[src/rtl/mux_nto1_rr_cond.sv]
// rtl/mux_nto1_rr_cond.sv - N-to-1 valid-qualified mux with selector or round-robin choice, registered output
module mux_nto1_rr_cond #(
    parameter int DATA_W = 8,
    parameter int NUM_CH = 4,
    parameter int SEL_W  = 2
) (
    input  logic                     clk,
    input  logic                     reset_L,
    input  logic                     mode,
    input  logic [SEL_W-1:0]         selector,
    input  logic [NUM_CH-1:0]        valid_in,
    input  logic [NUM_CH*DATA_W-1:0] data_in,
    output logic [NUM_CH-1:0]        grant,
    output logic                     validout,
    output logic [DATA_W-1:0]        dataout,
    output logic [SEL_W-1:0]         ch_out
);

    logic [SEL_W-1:0]  rr_ptr;
    logic [SEL_W-1:0]  rr_idx;
    logic [SEL_W-1:0]  scan_idx;
    logic [SEL_W-1:0]  gnt_idx;
    logic [DATA_W-1:0] gnt_data;
    logic              rr_found;
    logic              sel_ok;
    logic              gnt_any;
    int                scan;

    // First valid channel at or after rr_ptr, wrapping modulo NUM_CH.
    always_comb begin
        rr_found = 1'b0;
        rr_idx   = '0;
        scan     = 0;
        scan_idx = '0;
        for (int off = 0; off < NUM_CH; off++) begin
            scan = int'(rr_ptr) + off;
            if (scan >= NUM_CH) begin
                scan = scan - NUM_CH;
            end
            scan_idx = SEL_W'(scan);
            if (!rr_found && valid_in[scan_idx]) begin
                rr_found = 1'b1;
                rr_idx   = scan_idx;
            end
        end
    end

    // A selector beyond the last channel never grants.
    always_comb begin
        sel_ok = 1'b0;
        if (int'(selector) < NUM_CH) begin
            sel_ok = valid_in[selector];
        end
    end

    always_comb begin
        gnt_any  = reset_L && (mode ? rr_found : sel_ok);
        gnt_idx  = mode ? rr_idx : selector;
        grant    = gnt_any ? (NUM_CH'(1) << gnt_idx) : '0;
        gnt_data = data_in[gnt_idx*DATA_W +: DATA_W];
    end

    always_ff @(posedge clk or negedge reset_L) begin
        if (!reset_L) begin
            validout <= 1'b0;
            dataout  <= '0;
            ch_out   <= '0;
            rr_ptr   <= '0;
        end else begin
            if (gnt_any) begin
                validout <= 1'b1;
                dataout  <= gnt_data;
                ch_out   <= gnt_idx;
            end else begin
                validout <= 1'b0;
                dataout  <= '0;
                ch_out   <= '0;
            end
            if (mode && rr_found) begin
                rr_ptr <= (rr_idx == SEL_W'(NUM_CH - 1)) ? '0 : rr_idx + SEL_W'(1);
            end
        end
    end

endmodule

[config.mk]
export PLATFORM = ihp-sg13g2
export DESIGN_NAME = mux_nto1_rr_cond
export DESIGN_NICKNAME = d
export VERILOG_FILES = /design/src/rtl/mux_nto1_rr_cond.sv
export SDC_FILE = /design/constraint.sdc
export NUM_CORES = 1
export LEC_CHECK = 0
export BUFFER_PORTS_ARGS = -buffer_cell sg13g2_buf_2
export CAP_MARGIN = 20
export CORE_UTILIZATION = 41
export DETAILED_ROUTE_END_ITERATION = 6
export PLACE_DENSITY = 0.76
export SLEW_MARGIN = 20
export SYNTH_ARGS = -nofsm -noshare
export SYNTH_HDL_FRONTEND = slang
export SYNTH_SLANG_ARGS = --single-unit
[constraint.sdc]
create_clock -name clk -period 1.2 [get_ports clk]
set_input_delay 0.24 -clock clk [delete_from_list [all_inputs] [get_ports clk]]
set_output_delay 0.24 -clock clk [all_outputs]
set_load 0.005 [all_outputs]
# Yosys cells after proc, flatten, opt, wreduce, memory -nomap -nowiden
# Cells that the tools add are included.
# word_totals
inputBits,41
output_inout_bits,15
word_cells,61
reg_bits,13
# classes
addsub,8
mux,29
shift,2
n_reduce_logical,8
magnitude_cmp,9
n_eq_ne,1
# op_table
cell,count
$shiftx A32 B6 Y8,1
$mux W2,11
$lt A2 B3 Y1 const B,5
$mux W1,11
$bmux W1 S2,5
$ge A3 B3 Y1 const B,3
$mux W8,1
$sub A2 B1 Y2 const B,4
$add A2 B2 Y3 const B,2
$logic_and A1 B1 Y1,5
$mux W4,1
$shl A1 B2 Y4 const A,1
$add A2 B1 Y3 const B,1
$ge A2 B3 Y1 const B,1
$logic_not A1 Y1,3
$add A2 B1 Y2 const B,1
$eq A2 B2 Y1 const B,1

# Longest topological paths before layout
# Gate-level depths: netlist of run 1.
# logic_depth
ltp_word,17
mapped_depth,7
depth_no_buf,6

# Worst setup path before layout of run 1
# No wires, ideal clock.
# synth_path
path_type,register -> output
startpoint,register rr_ptr[1]
endpoint,output grant[3]
path_buffers,1
path_stages_with_launch,8
arrival_time_ns,1.031
path_slack_ns,-0.071
required_time_ns,0.960
cell_sequence,dfrbpq_1 > mux2_1 > o21ai_1 > nor3_2 > nor2_2 > buf_8 > nand2b_2 > nor2_1
# synth_between
elab_chain_cells,17
elab_cells_between_ends,42
classes_between,add/sub (7); order compare (4); shift (1); mux (23); reduce/logical (7)
# synth_lines
item,line,source
"start, declared",19,logic [SEL_W-1:0] rr_ptr;
"start signal, assigned",80,rr_ptr <= (rr_idx == SEL_W'(NUM_CH - 1)) ? '0 : rr_idx + SEL_W'(1);
branches (longest 16 deep; another with $add A2 B1 Y3),--,
$mux W4 *,59,grant = gnt_any ? (NUM_CH'(1) << gnt_idx) : '0;
"end, declared",13,"output logic [NUM_CH-1:0] grant,"
# Mark *: on every way between the ends. The select of a mux whose other input is x is not followed.

# Worst setup path after layout of run 1
# Same ends and word-level chain as after synthesis.

==> reports/metrics.cfg, run 1 <==
[critical_path]
worst_path_max_delay_cell = dfrbpq_2
max_stage_delay_ps = 220
endpoint_kind = primary output
startpoint_type = register
crit_fanout = 5
crit_arrival_ps = 1110
path_cells = mux2_1, o21ai_1, nor3_2, nor2_2, nand2b_2, nor2_1, buf_2
required_ps = 960
critPathKind = register to primary output

[clock_network]
cts_sinks = 13
clkTransAtPathRegs_ps = 70
clock_path_buffers = 2
h-tree-depth = 1
clk_latency_ps = 170
numCtsBuffers = 3
hold_buffers = 0
cts_tree = built
root_buffer = buf_2

[final_layout]
syn2layout_area_growth_pct = 46.1
nNetsFinal = 224
antennaDiodeCount = 0
final_area_um2 = 2340
layout-drive-gt1-share_pct = 41.2

[logic_synthesis]
postSynthCellCount = 101
synth-warning-count = 1
synth.top_cells.by_count = 13 x dfrbpq_1, 11 x a21oi_1, 11 x o21ai_1, 10 x nor2_1
synth_area_leader_cell = dfrbpq_1
synthXorXnorAreaFrac_pct = 0.908
synth-simple-area-share_pct = 19.1
synth.top_cell.area_share_pct = 39.8
synth-seq-area-share_pct = 39.8
synth.avg_cell_area_um2 = 15.8
synth_seq_cells = 13
yosysUniqueCellTypes = 25
synth_mux_area_share_pct = 12.6
synth_comb_area_leader = compound AO/OA/AOI/OAI gates
synth_nets = 142
synth_most_common_cell = dfrbpq_1
synth_ff_type = dfrbpq_1
netlist_top_cells_area = dfrbpq_1 40%, mux2_1 10%, a21o_1 7.2%
syn_area_um2 = 1600
synth-compound-area-share_pct = 21.9

[placement]
dp.final_hpwl_mm = 3.49
gp_congestion = 0.478
io_buffers = 55
place_area_um2 = 2250

[timing]
fmax_mhz = 739
fin_ws_ps = -153
fin_worst_skew_ps = 5.11
slew_headroom_pct = 91.6
setup_viol = 10
min_period_over_period_pct = 113
fin_setup_tns_ps = -1000
drv_fanout = 0
tightestPinTransition_ps = 209
slew_violations = 0
fin_crit_ps = 1350
rsz0062_at_grt = yes
hold_violations = 0

[run_status]
outcome = complete, but fails checks
violations = setup timing

[power]
p_switching_uw = 294
intPower_uw = 979
power_density_nw_per_um2 = 545
peakVddDrop_uv = 4690
leakagePower_uw = 0.104
seqPwrFrac_pct = 54.6
clkPwrFrac_pct = 10.6
comb_power_share_pct = 34.8
p_sw_share_pct = 23.1

[floorplan]
die_h_um = 97.4
initial_core_util_pct = 42.7
die_x_um = 97.4
core_um2 = 3740
rows = 16
ioPinCount = 56
die_area_um2 = 9490
tap_cells = 0

[route]
route.detailed.drc = 0
routed_wl_mm = 4.24
ant_nets = 0
viasPerCell = 5.50
vias = 1001
drt_iter0_markers = 54
first_pass_iters = 4
route.detailed.wl_per_inst_um = 23.3

[worst_hold_path]
hold_path.class = input pin to asynchronous set/reset pin

[job]
max_cap_viol_count = 0

[global_route]
grt_max_degree = 9
grt_pass1_vias = 1001
grt_usage_pct = 5.96
grt_pass1_wl_mm = 6.12
overflow = 0
antenna_found_initial = 0

[cell families after synthesis]
kind of cell | count (synthesis)
AND/OR/NAND/NOR | 33
XOR/XNOR | 1
AO/OA/AOI/OAI | 34
buffers and inverters | 10
multiplexers | 10
flip-flops | 13
[worst paths after layout]
| kind | end | start | depth (start not counted) | slack, ps |
|---|---|---|---|---|
| worst max-delay path | grant[3] | rr_ptr[1] | 7 | -150 |
| worst min-delay path | rr_ptr[1] | reset_L | 1 | 300 |
| worst max register to register | dataout[7] | rr_ptr[1] | 8 | -70 |
| worst min register to register | rr_ptr[0] | rr_ptr[0] | 2 | 370 |
| max in group asynchronous | dataout[1] | reset_L | 2 | 620 |
| min in group clk | dataout[6] | data_in[6] | 4 | 320 |
[per-layer routing]
layer | routed length, um | vias up | track usage (%)
Metal1 | - | 535 | -
Metal2 | 2550 | 452 | 17.4
Metal3 | 1630 | 14 | 7.77
Metal4 | 63 | 0 | 0
Metal5 | 0 | - | 0
[placed cells by master (no fill, tap or decap), types with 6 or more instances in the layout]
cell type,instances
nor2_1,9
mux2_1,9
nand3_1,8
inv_1,6
a21o_1,8
buf_1,19
a21oi_1,10
o21ai_1,11
dfrbpq_1,11
buf_2,62
[critical path, delay by kind of cell (launching register included)]
kind	cells	cell delay [ps]
and+or+nand+nor	4	360
DFF	1	220
muxes	1	160
AOI/OAI and AO/OA	1	130
buffers and inverters	1	70
[power groups by stage]
| stage | logic [uW] | registers [uW] | clock network (uW) |
|---|---|---|---|
| floorplan | 222 | 706 | 0 |
| global placement | 389 | 710 | 0 |
| global route | 484 | 701 | 146 |
| CTS | 430 | 695 | 136 |
| detailed placement | 396 | 711 | 0 |
| finish | 443 | 696 | 135 |
[sequential cells by signal, summed over array words and instances (netlist names)]
name	count
dataout	8
rr_ptr	2
validout	1
ch_out	2
[stage by stage]
stage | total power [uW] | worst slack, ps | cells | hold slack [ps] | utilization [%]
after detailed placement | 1110 | -100 | 173 | 344 | 60.0
final | 1270 | -153 | 182 | 296 | 62.4
after global placement | 1100 | -87.8 | 173 | 331 | 60.0
after global routing | 1330 | -248 | 182 | 292 | 62.4
after floorplan | 928 | -54.4 | 101 | 311 | -
after CTS | 1260 | -150 | 182 | 292 | 61.9
[layout make-up]
class	instances	area (um^2)
Clock buffer	3	27.2
Timing Repair Buffer	81	735
Clock inverter	1	5.44
Fill cell	200	1410
Multi-Input combinational cell	78	882
Inverter	6	45.4
Sequential cell	13	640
[repair_timing]
item                       CTS  global route
setup endpoints to repair   12            12
pin swaps                    3            12
gates resized for setup      1            10
setup buffers                7             3
No activity file was read; power rests on OpenSTA's default activity.
==> inputs of run 2 (changes only) <==
SKIP_CTS_REPAIR_TIMING = 1   (was default)
==> reports/metrics.cfg, run 2 (synthesis gave the netlist of run 1 again) <==
[run_status]
outcome = complete, but fails checks
violations = setup timing

[critical_path]
reg2reg_to = dataout[7]
r2r_slack_ps = -100  ; -30 ps
endpoint_kind = primary output
worst_path_max_delay_cell = dfrbpq_2
startpoint_type = register
path_cells = mux2_1, o21ai_1, nor3_2, nor2_2, nand2b_2, nor2_1, buf_2
crit_fanout = 5  ; unchanged
critPathKind = register to primary output
max_stage_delay_ps = 230  ; about the same
rr_startpoint = rr_ptr[1]
crit_arrival_ps = 1130  ; +20 ps
required_ps = 960  ; about the same
reg2reg_depth = 8  ; unchanged

[timing]
fmax_mhz = 729  ; -1.4%
rsz0062_at_grt = yes
slew_headroom_pct = 91.8  ; +0.12 points
tightestPinTransition_ps = 206  ; -3.01 ps
drv_fanout = 0  ; unchanged
setup_viol = 12  ; +2
fin_crit_ps = 1370  ; +18.5 ps
fin_setup_tns_ps = -1310  ; -308 ps
min_period_over_period_pct = 114  ; +1.5 points
fin_worst_skew_ps = 5.47  ; +0.361 ps
hold_violations = 0  ; unchanged
holdWs_ps = 295  ; -0.319 ps
fin_ws_ps = -171  ; -18.5 ps
slew_violations = 0  ; unchanged

[placement]
io_buffers = 55  ; unchanged
dp.final_hpwl_mm = 3.49  ; unchanged
placed_cells = 173  ; unchanged
gp_congestion = 0.478  ; unchanged

[power]
intPower_uw = 964  ; -1.5%
p_sw_share_pct = 22.8  ; -0.31 points
power_density_nw_per_um2 = 540  ; -1.1%
p_switching_uw = 285  ; -3.2%
comb_power_share_pct = 33.4  ; -1.4 points
leakagePower_uw = 0.106  ; +1.0%
clkPwrFrac_pct = 10.7  ; about the same
total_power_uw = 1250  ; -1.9%
seqPwrFrac_pct = 55.9  ; +1.3 points
peakVddDrop_uv = 3980  ; -15%

[route]
route.detailed.drc = 0  ; unchanged
viasPerCell = 5.47  ; -0.55%
drt_iter0_markers = 66  ; +22%
routed_wl_mm = 4.08  ; -3.7%
routed-wl-metal3_mm = 1.53  ; -5.8%
vias = 990  ; -1.1%
metal2Wirelength_mm = 2.41  ; -5.5%
top_layer = Metal4
metal4_length_um = 139  ; +120%
route.detailed.wl_per_inst_um = 22.6  ; -3.2%
ant_nets = 0  ; unchanged
first_pass_iters = 4  ; unchanged

[floorplan]
core_um2 = 3740  ; unchanged
die_area_um2 = 9490  ; unchanged
rows = 16  ; unchanged
die_x_um = 97.4  ; unchanged
initial_core_util_pct = 42.7  ; unchanged
die_h_um = 97.4  ; unchanged
tap_cells = 0  ; unchanged
ioPinCount = 56  ; unchanged

[clock_network]
h-tree-depth = 1  ; unchanged
clk_latency_ps = 170  ; about the same
clock_path_buffers = 2  ; unchanged
root_buffer = buf_2
cts_sinks = 13  ; unchanged
cts_tree = built
clkTransAtPathRegs_ps = 70  ; about the same
numCtsBuffers = 3  ; unchanged

[global_route]
overflow = 0  ; unchanged
grt_usage_pct = 5.92  ; -0.045 points
grt_pass1_vias = 989  ; -1.2%
grt_max_degree = 9  ; unchanged
antenna_found_initial = 0  ; unchanged
grt_pass1_wl_mm = 6.08  ; -0.72%

[final_layout]
layout_common_cells = 58 x buf_2, 22 x buf_1, 11 x o21ai_1, 11 x dfrbpq_1
syn2layout_area_growth_pct = 44.8
fill_cells = 199  ; -0.50%
antennaDiodeCount = 0  ; unchanged
layout_commonest_cell = buf_2
largest-register = dataout
nNetsFinal = 223  ; -0.45%
fin_cells = 181  ; -0.55%
largest_register_ffs = 8  ; unchanged
postLayoutCoreUtil_pct = 61.8  ; -0.53 points
layout-drive-gt1-share_pct = 38.1  ; -3.1 points
reg_top3 = dataout x8, ch_out x2, rr_ptr x2

[job]
max_cap_viol_count = 0  ; unchanged

[worst_hold_path]
hold_path.class = input pin to asynchronous set/reset pin

[run 2: cell count changes in the layout (fill, tap and decap cells not counted), sizes merged]
cell  delta
buf      -1
[run 2: critical path, delay by kind of cell, from the launching register on]
kind | cells | cell delay (ps)
AO/OA/AOI/OAI | 1 | 150
multiplexers | 1 | 170
flip-flops | 1 | 230
buffers and inverters | 1 | 70
AND/OR/NAND/NOR | 4 | 350
[run 2: area by class of cell]
type | instances | area, um^2 | area share [%]
clock inverters | 1 | 5.44 | 0.235
repair buffers | 80 | 720 | 31.1
inverters | 6 | 45.4 | 1.96
multi-input cells | 78 | 876 | 37.9
clock buffers | 3 | 27.2 | 1.18
flip-flops and latches | 13 | 640 | 27.7
[run 2: layer usage]
metal	GRT usage, %	vias up
Metal2	17.4	433
Metal3	7.61	26
Metal4	0	0
Metal5	0	-
Metal1	-	531
[run 2: through the flow]
step	worst slack (ps)	area [um^2]
3_3_place_gp	-87.8	2250
4_1_cts	-208	2280
2_1_floorplan	-54.4	1600
3_5_place_dp	-100	2250
5_1_grt	-245	2320
6_report	-171	2320
[run 2: power by group through the flow]
stage | Sequential, uW | Clock [uW] | Combinational, uW
floorplan | 706 | 0 | 222
global placement | 710 | 0 | 389
detailed placement | 711 | 0 | 396
CTS | 701 | 136 | 398
global route | 703 | 147 | 459
finish | 698 | 134 | 417
[run 2: how the worst max path moves through the flow]
stage           startpoint          to  cells after the start
2_1_floorplan    rr_ptr[1]    grant[3]                      7
3_3_place_gp   valid_in[3]  dataout[6]                      8
3_5_place_dp   valid_in[0]    grant[3]                      8
4_1_cts          rr_ptr[1]    grant[3]                      7
5_1_grt          rr_ptr[1]    grant[2]                      7
6_report         rr_ptr[1]    grant[3]                      7
==> inputs of run 3 (changes only) <==
CORE_AREA = 18 18 81 84   (was default)
CORE_UTILIZATION = default   (was 41)
DIE_AREA = 0 0 99 102   (was default)
PLACE_DENSITY = 0.73   (was 0.76)
SLEW_MARGIN = 5   (was 20)
clock period = 1.8 ns   (was 1.2 ns; I/O delays follow)
==> reports/metrics.cfg, run 3 (synthesis gave the netlist of run 1 again) <==
[critical_path]
crit_arrival_ps = 1300  ; +170 ps
startpoint_type = register
worst_path_max_delay_cell = dfrbpq_1
critical_path_buf_inv_count = 1  ; unchanged
path_delay_family = simple AND/OR/NAND/NOR gates
max_stage_delay_ps = 260  ; +30 ps
crit_fanout = 8  ; +3
path_cells = mux2_1, o21ai_1, nor3_2, nor2_2, nand2b_2, nor2_1, buf_2
critPathKind = register to primary output
endpoint_kind = primary output
required_ps = 1440  ; +480 ps

[global_route]
overflow = 0  ; unchanged
grt_pass1_vias = 937  ; -5.3%
grt_max_degree = 9  ; unchanged
grt_usage_pct = 5.99  ; +0.068 points
grt_pass1_wl_mm = 6.48  ; +6.6%
antenna_found_initial = 0  ; unchanged

[timing]
setup_viol = 0  ; -12
fin_worst_skew_ps = 6.84  ; +1.37 ps
drv_fanout = 0  ; unchanged
fmax_mhz = 604
rsz0062_at_grt = no
slew_violations = 0  ; unchanged
fin_setup_tns_ps = 0  ; +1310 ps
min_period_over_period_pct = 92.0
slew_headroom_pct = 88.7  ; -3.1 points
tightestPinTransition_ps = 284  ; +77.1 ps
hold_violations = 0  ; unchanged
fin_crit_ps = 1660

[final_layout]
postLayoutCoreUtil_pct = 53.1  ; -8.7 points
layout-drive-gt1-share_pct = 38.9  ; +0.77 points
largest_register_ffs = 8  ; unchanged
fill_cells = 250  ; +26%
antennaDiodeCount = 0  ; unchanged
largest-register = dataout
final_area_um2 = 2130  ; -8.1%
layout_common_cells = 58 x buf_2, 13 x dfrbpq_1, 11 x a21oi_1, 11 x o21ai_1, 10 x nor2_1
reg_top3 = dataout x8, ch_out x2, rr_ptr x2
layout_commonest_cell = buf_2
syn2layout_area_growth_pct = 33.1
nNetsFinal = 204  ; -8.5%

[power]
total_power_uw = 788  ; -37%
peakVddDrop_uv = 1380  ; -65%
power_density_nw_per_um2 = 370  ; -31%
leakagePower_uw = 0.126  ; +20%

[floorplan]
core_um2 = 4010  ; +7.1%
initial_core_util_pct = 39.9  ; -2.8 points
die_x_um = 99  ; +1.6%
rows = 17  ; +1
die_h_um = 102  ; +4.7%
tap_cells = 0  ; unchanged
ioPinCount = 56  ; unchanged
die_area_um2 = 10100  ; +6.4%

[route]
routed-wl-metal3_mm = 1.71  ; +11%
drt_iter0_markers = 77  ; +17%
viasPerCell = 5.93  ; +8.5%
metal4_length_um = 333  ; +140%
route.detailed.wl_per_inst_um = 26.3  ; +16%
vias = 961  ; -2.9%
metal2Wirelength_mm = 2.22  ; -8.1%
route.detailed.drc = 0  ; unchanged
first_pass_iters = 4  ; unchanged
ant_nets = 0  ; unchanged
routed_wl_mm = 4.26  ; +4.3%

[placement]
place_area_um2 = 2100  ; -6.7%
io_buffers = 55  ; unchanged
gp_congestion = 0.510  ; +6.7%
dp.final_hpwl_mm = 3.67  ; +5.2%

[clock_network]
clk_latency_ps = 170  ; about the same
root_buffer = buf_2
numCtsBuffers = 3  ; unchanged
cts_tree = built
h-tree-depth = 1  ; unchanged
clock_path_buffers = 2  ; unchanged
clkTransAtPathRegs_ps = 80  ; about the same
cts_sinks = 13  ; unchanged

[job]
max_cap_viol_count = 0  ; unchanged

[worst_hold_path]
hold_path.class = register to register

[run_status]
outcome = complete, no violations

-- run 3: final cells by class --
type	instances	area (um^2)	share of cell area (%)
clock buffer	3	27.2	1.28
inverter	6	45.4	2.13
sequential	13	637	29.9
multi-input combinational	78	871	40.9
clock inverter	1	5.44	0.256
timing repair buffer	61	543	25.5
-- run 3: metrics by stage --
step | worst slack, ps | std cells | hold WS, ps
final | 145 | 162 | 377
after global routing | 5.50 | 162 | 407
after CTS | 119 | 162 | 379
after detailed placement | 191 | 158 | 356
after global placement | 228 | 158 | 351
after floorplan | 307 | 101 | 327
-- run 3: final timing paths --
kind	from	end	slack, ps	cells after the start
setup / recovery	rr_ptr[1]	grant[3]	140	7
hold / removal	rr_ptr[1]	rr_ptr[1]	380	2
setup reg to reg	rr_ptr[1]	dataout[6]	340	7
hold reg to reg	rr_ptr[1]	rr_ptr[1]	380	2
max in group asynchronous	reset_L	dataout[0]	1110	2
min in group asynchronous	reset_L	rr_ptr[1]	430	1
-- run 3: metal layers --
| layer | GRT usage, % | vias up | share of wire (%) |
|---|---|---|---|
| Metal2 | 17.1 | 427 | 52 |
| Metal1 | - | 491 | - |
| Metal4 | 0 | 0 | 7.8 |
| Metal5 | 0 | - | 0 |
| Metal3 | 7.84 | 43 | 40 |
-- run 3: report_power, final --
| part | internal (uW) | switching, uW | total (uW) |
|---|---|---|---|
| registers | 446 | 17.7 | 463 |
| clock network | 35.2 | 56.1 | 91.4 |
| logic | 125 | 108 | 233 |
| total | 606 | 182 | 788 |
-- run 3: worst reg2reg max path: cells and delay by family (launching register included) --
kind / cells / stage delay [ps]
flip-flops: 1 / 260
AND/OR/NAND/NOR: 2 / 240
multiplexers: 2 / 390
buffers and inverters: 1 / 200
AO/OA/AOI/OAI: 2 / 270
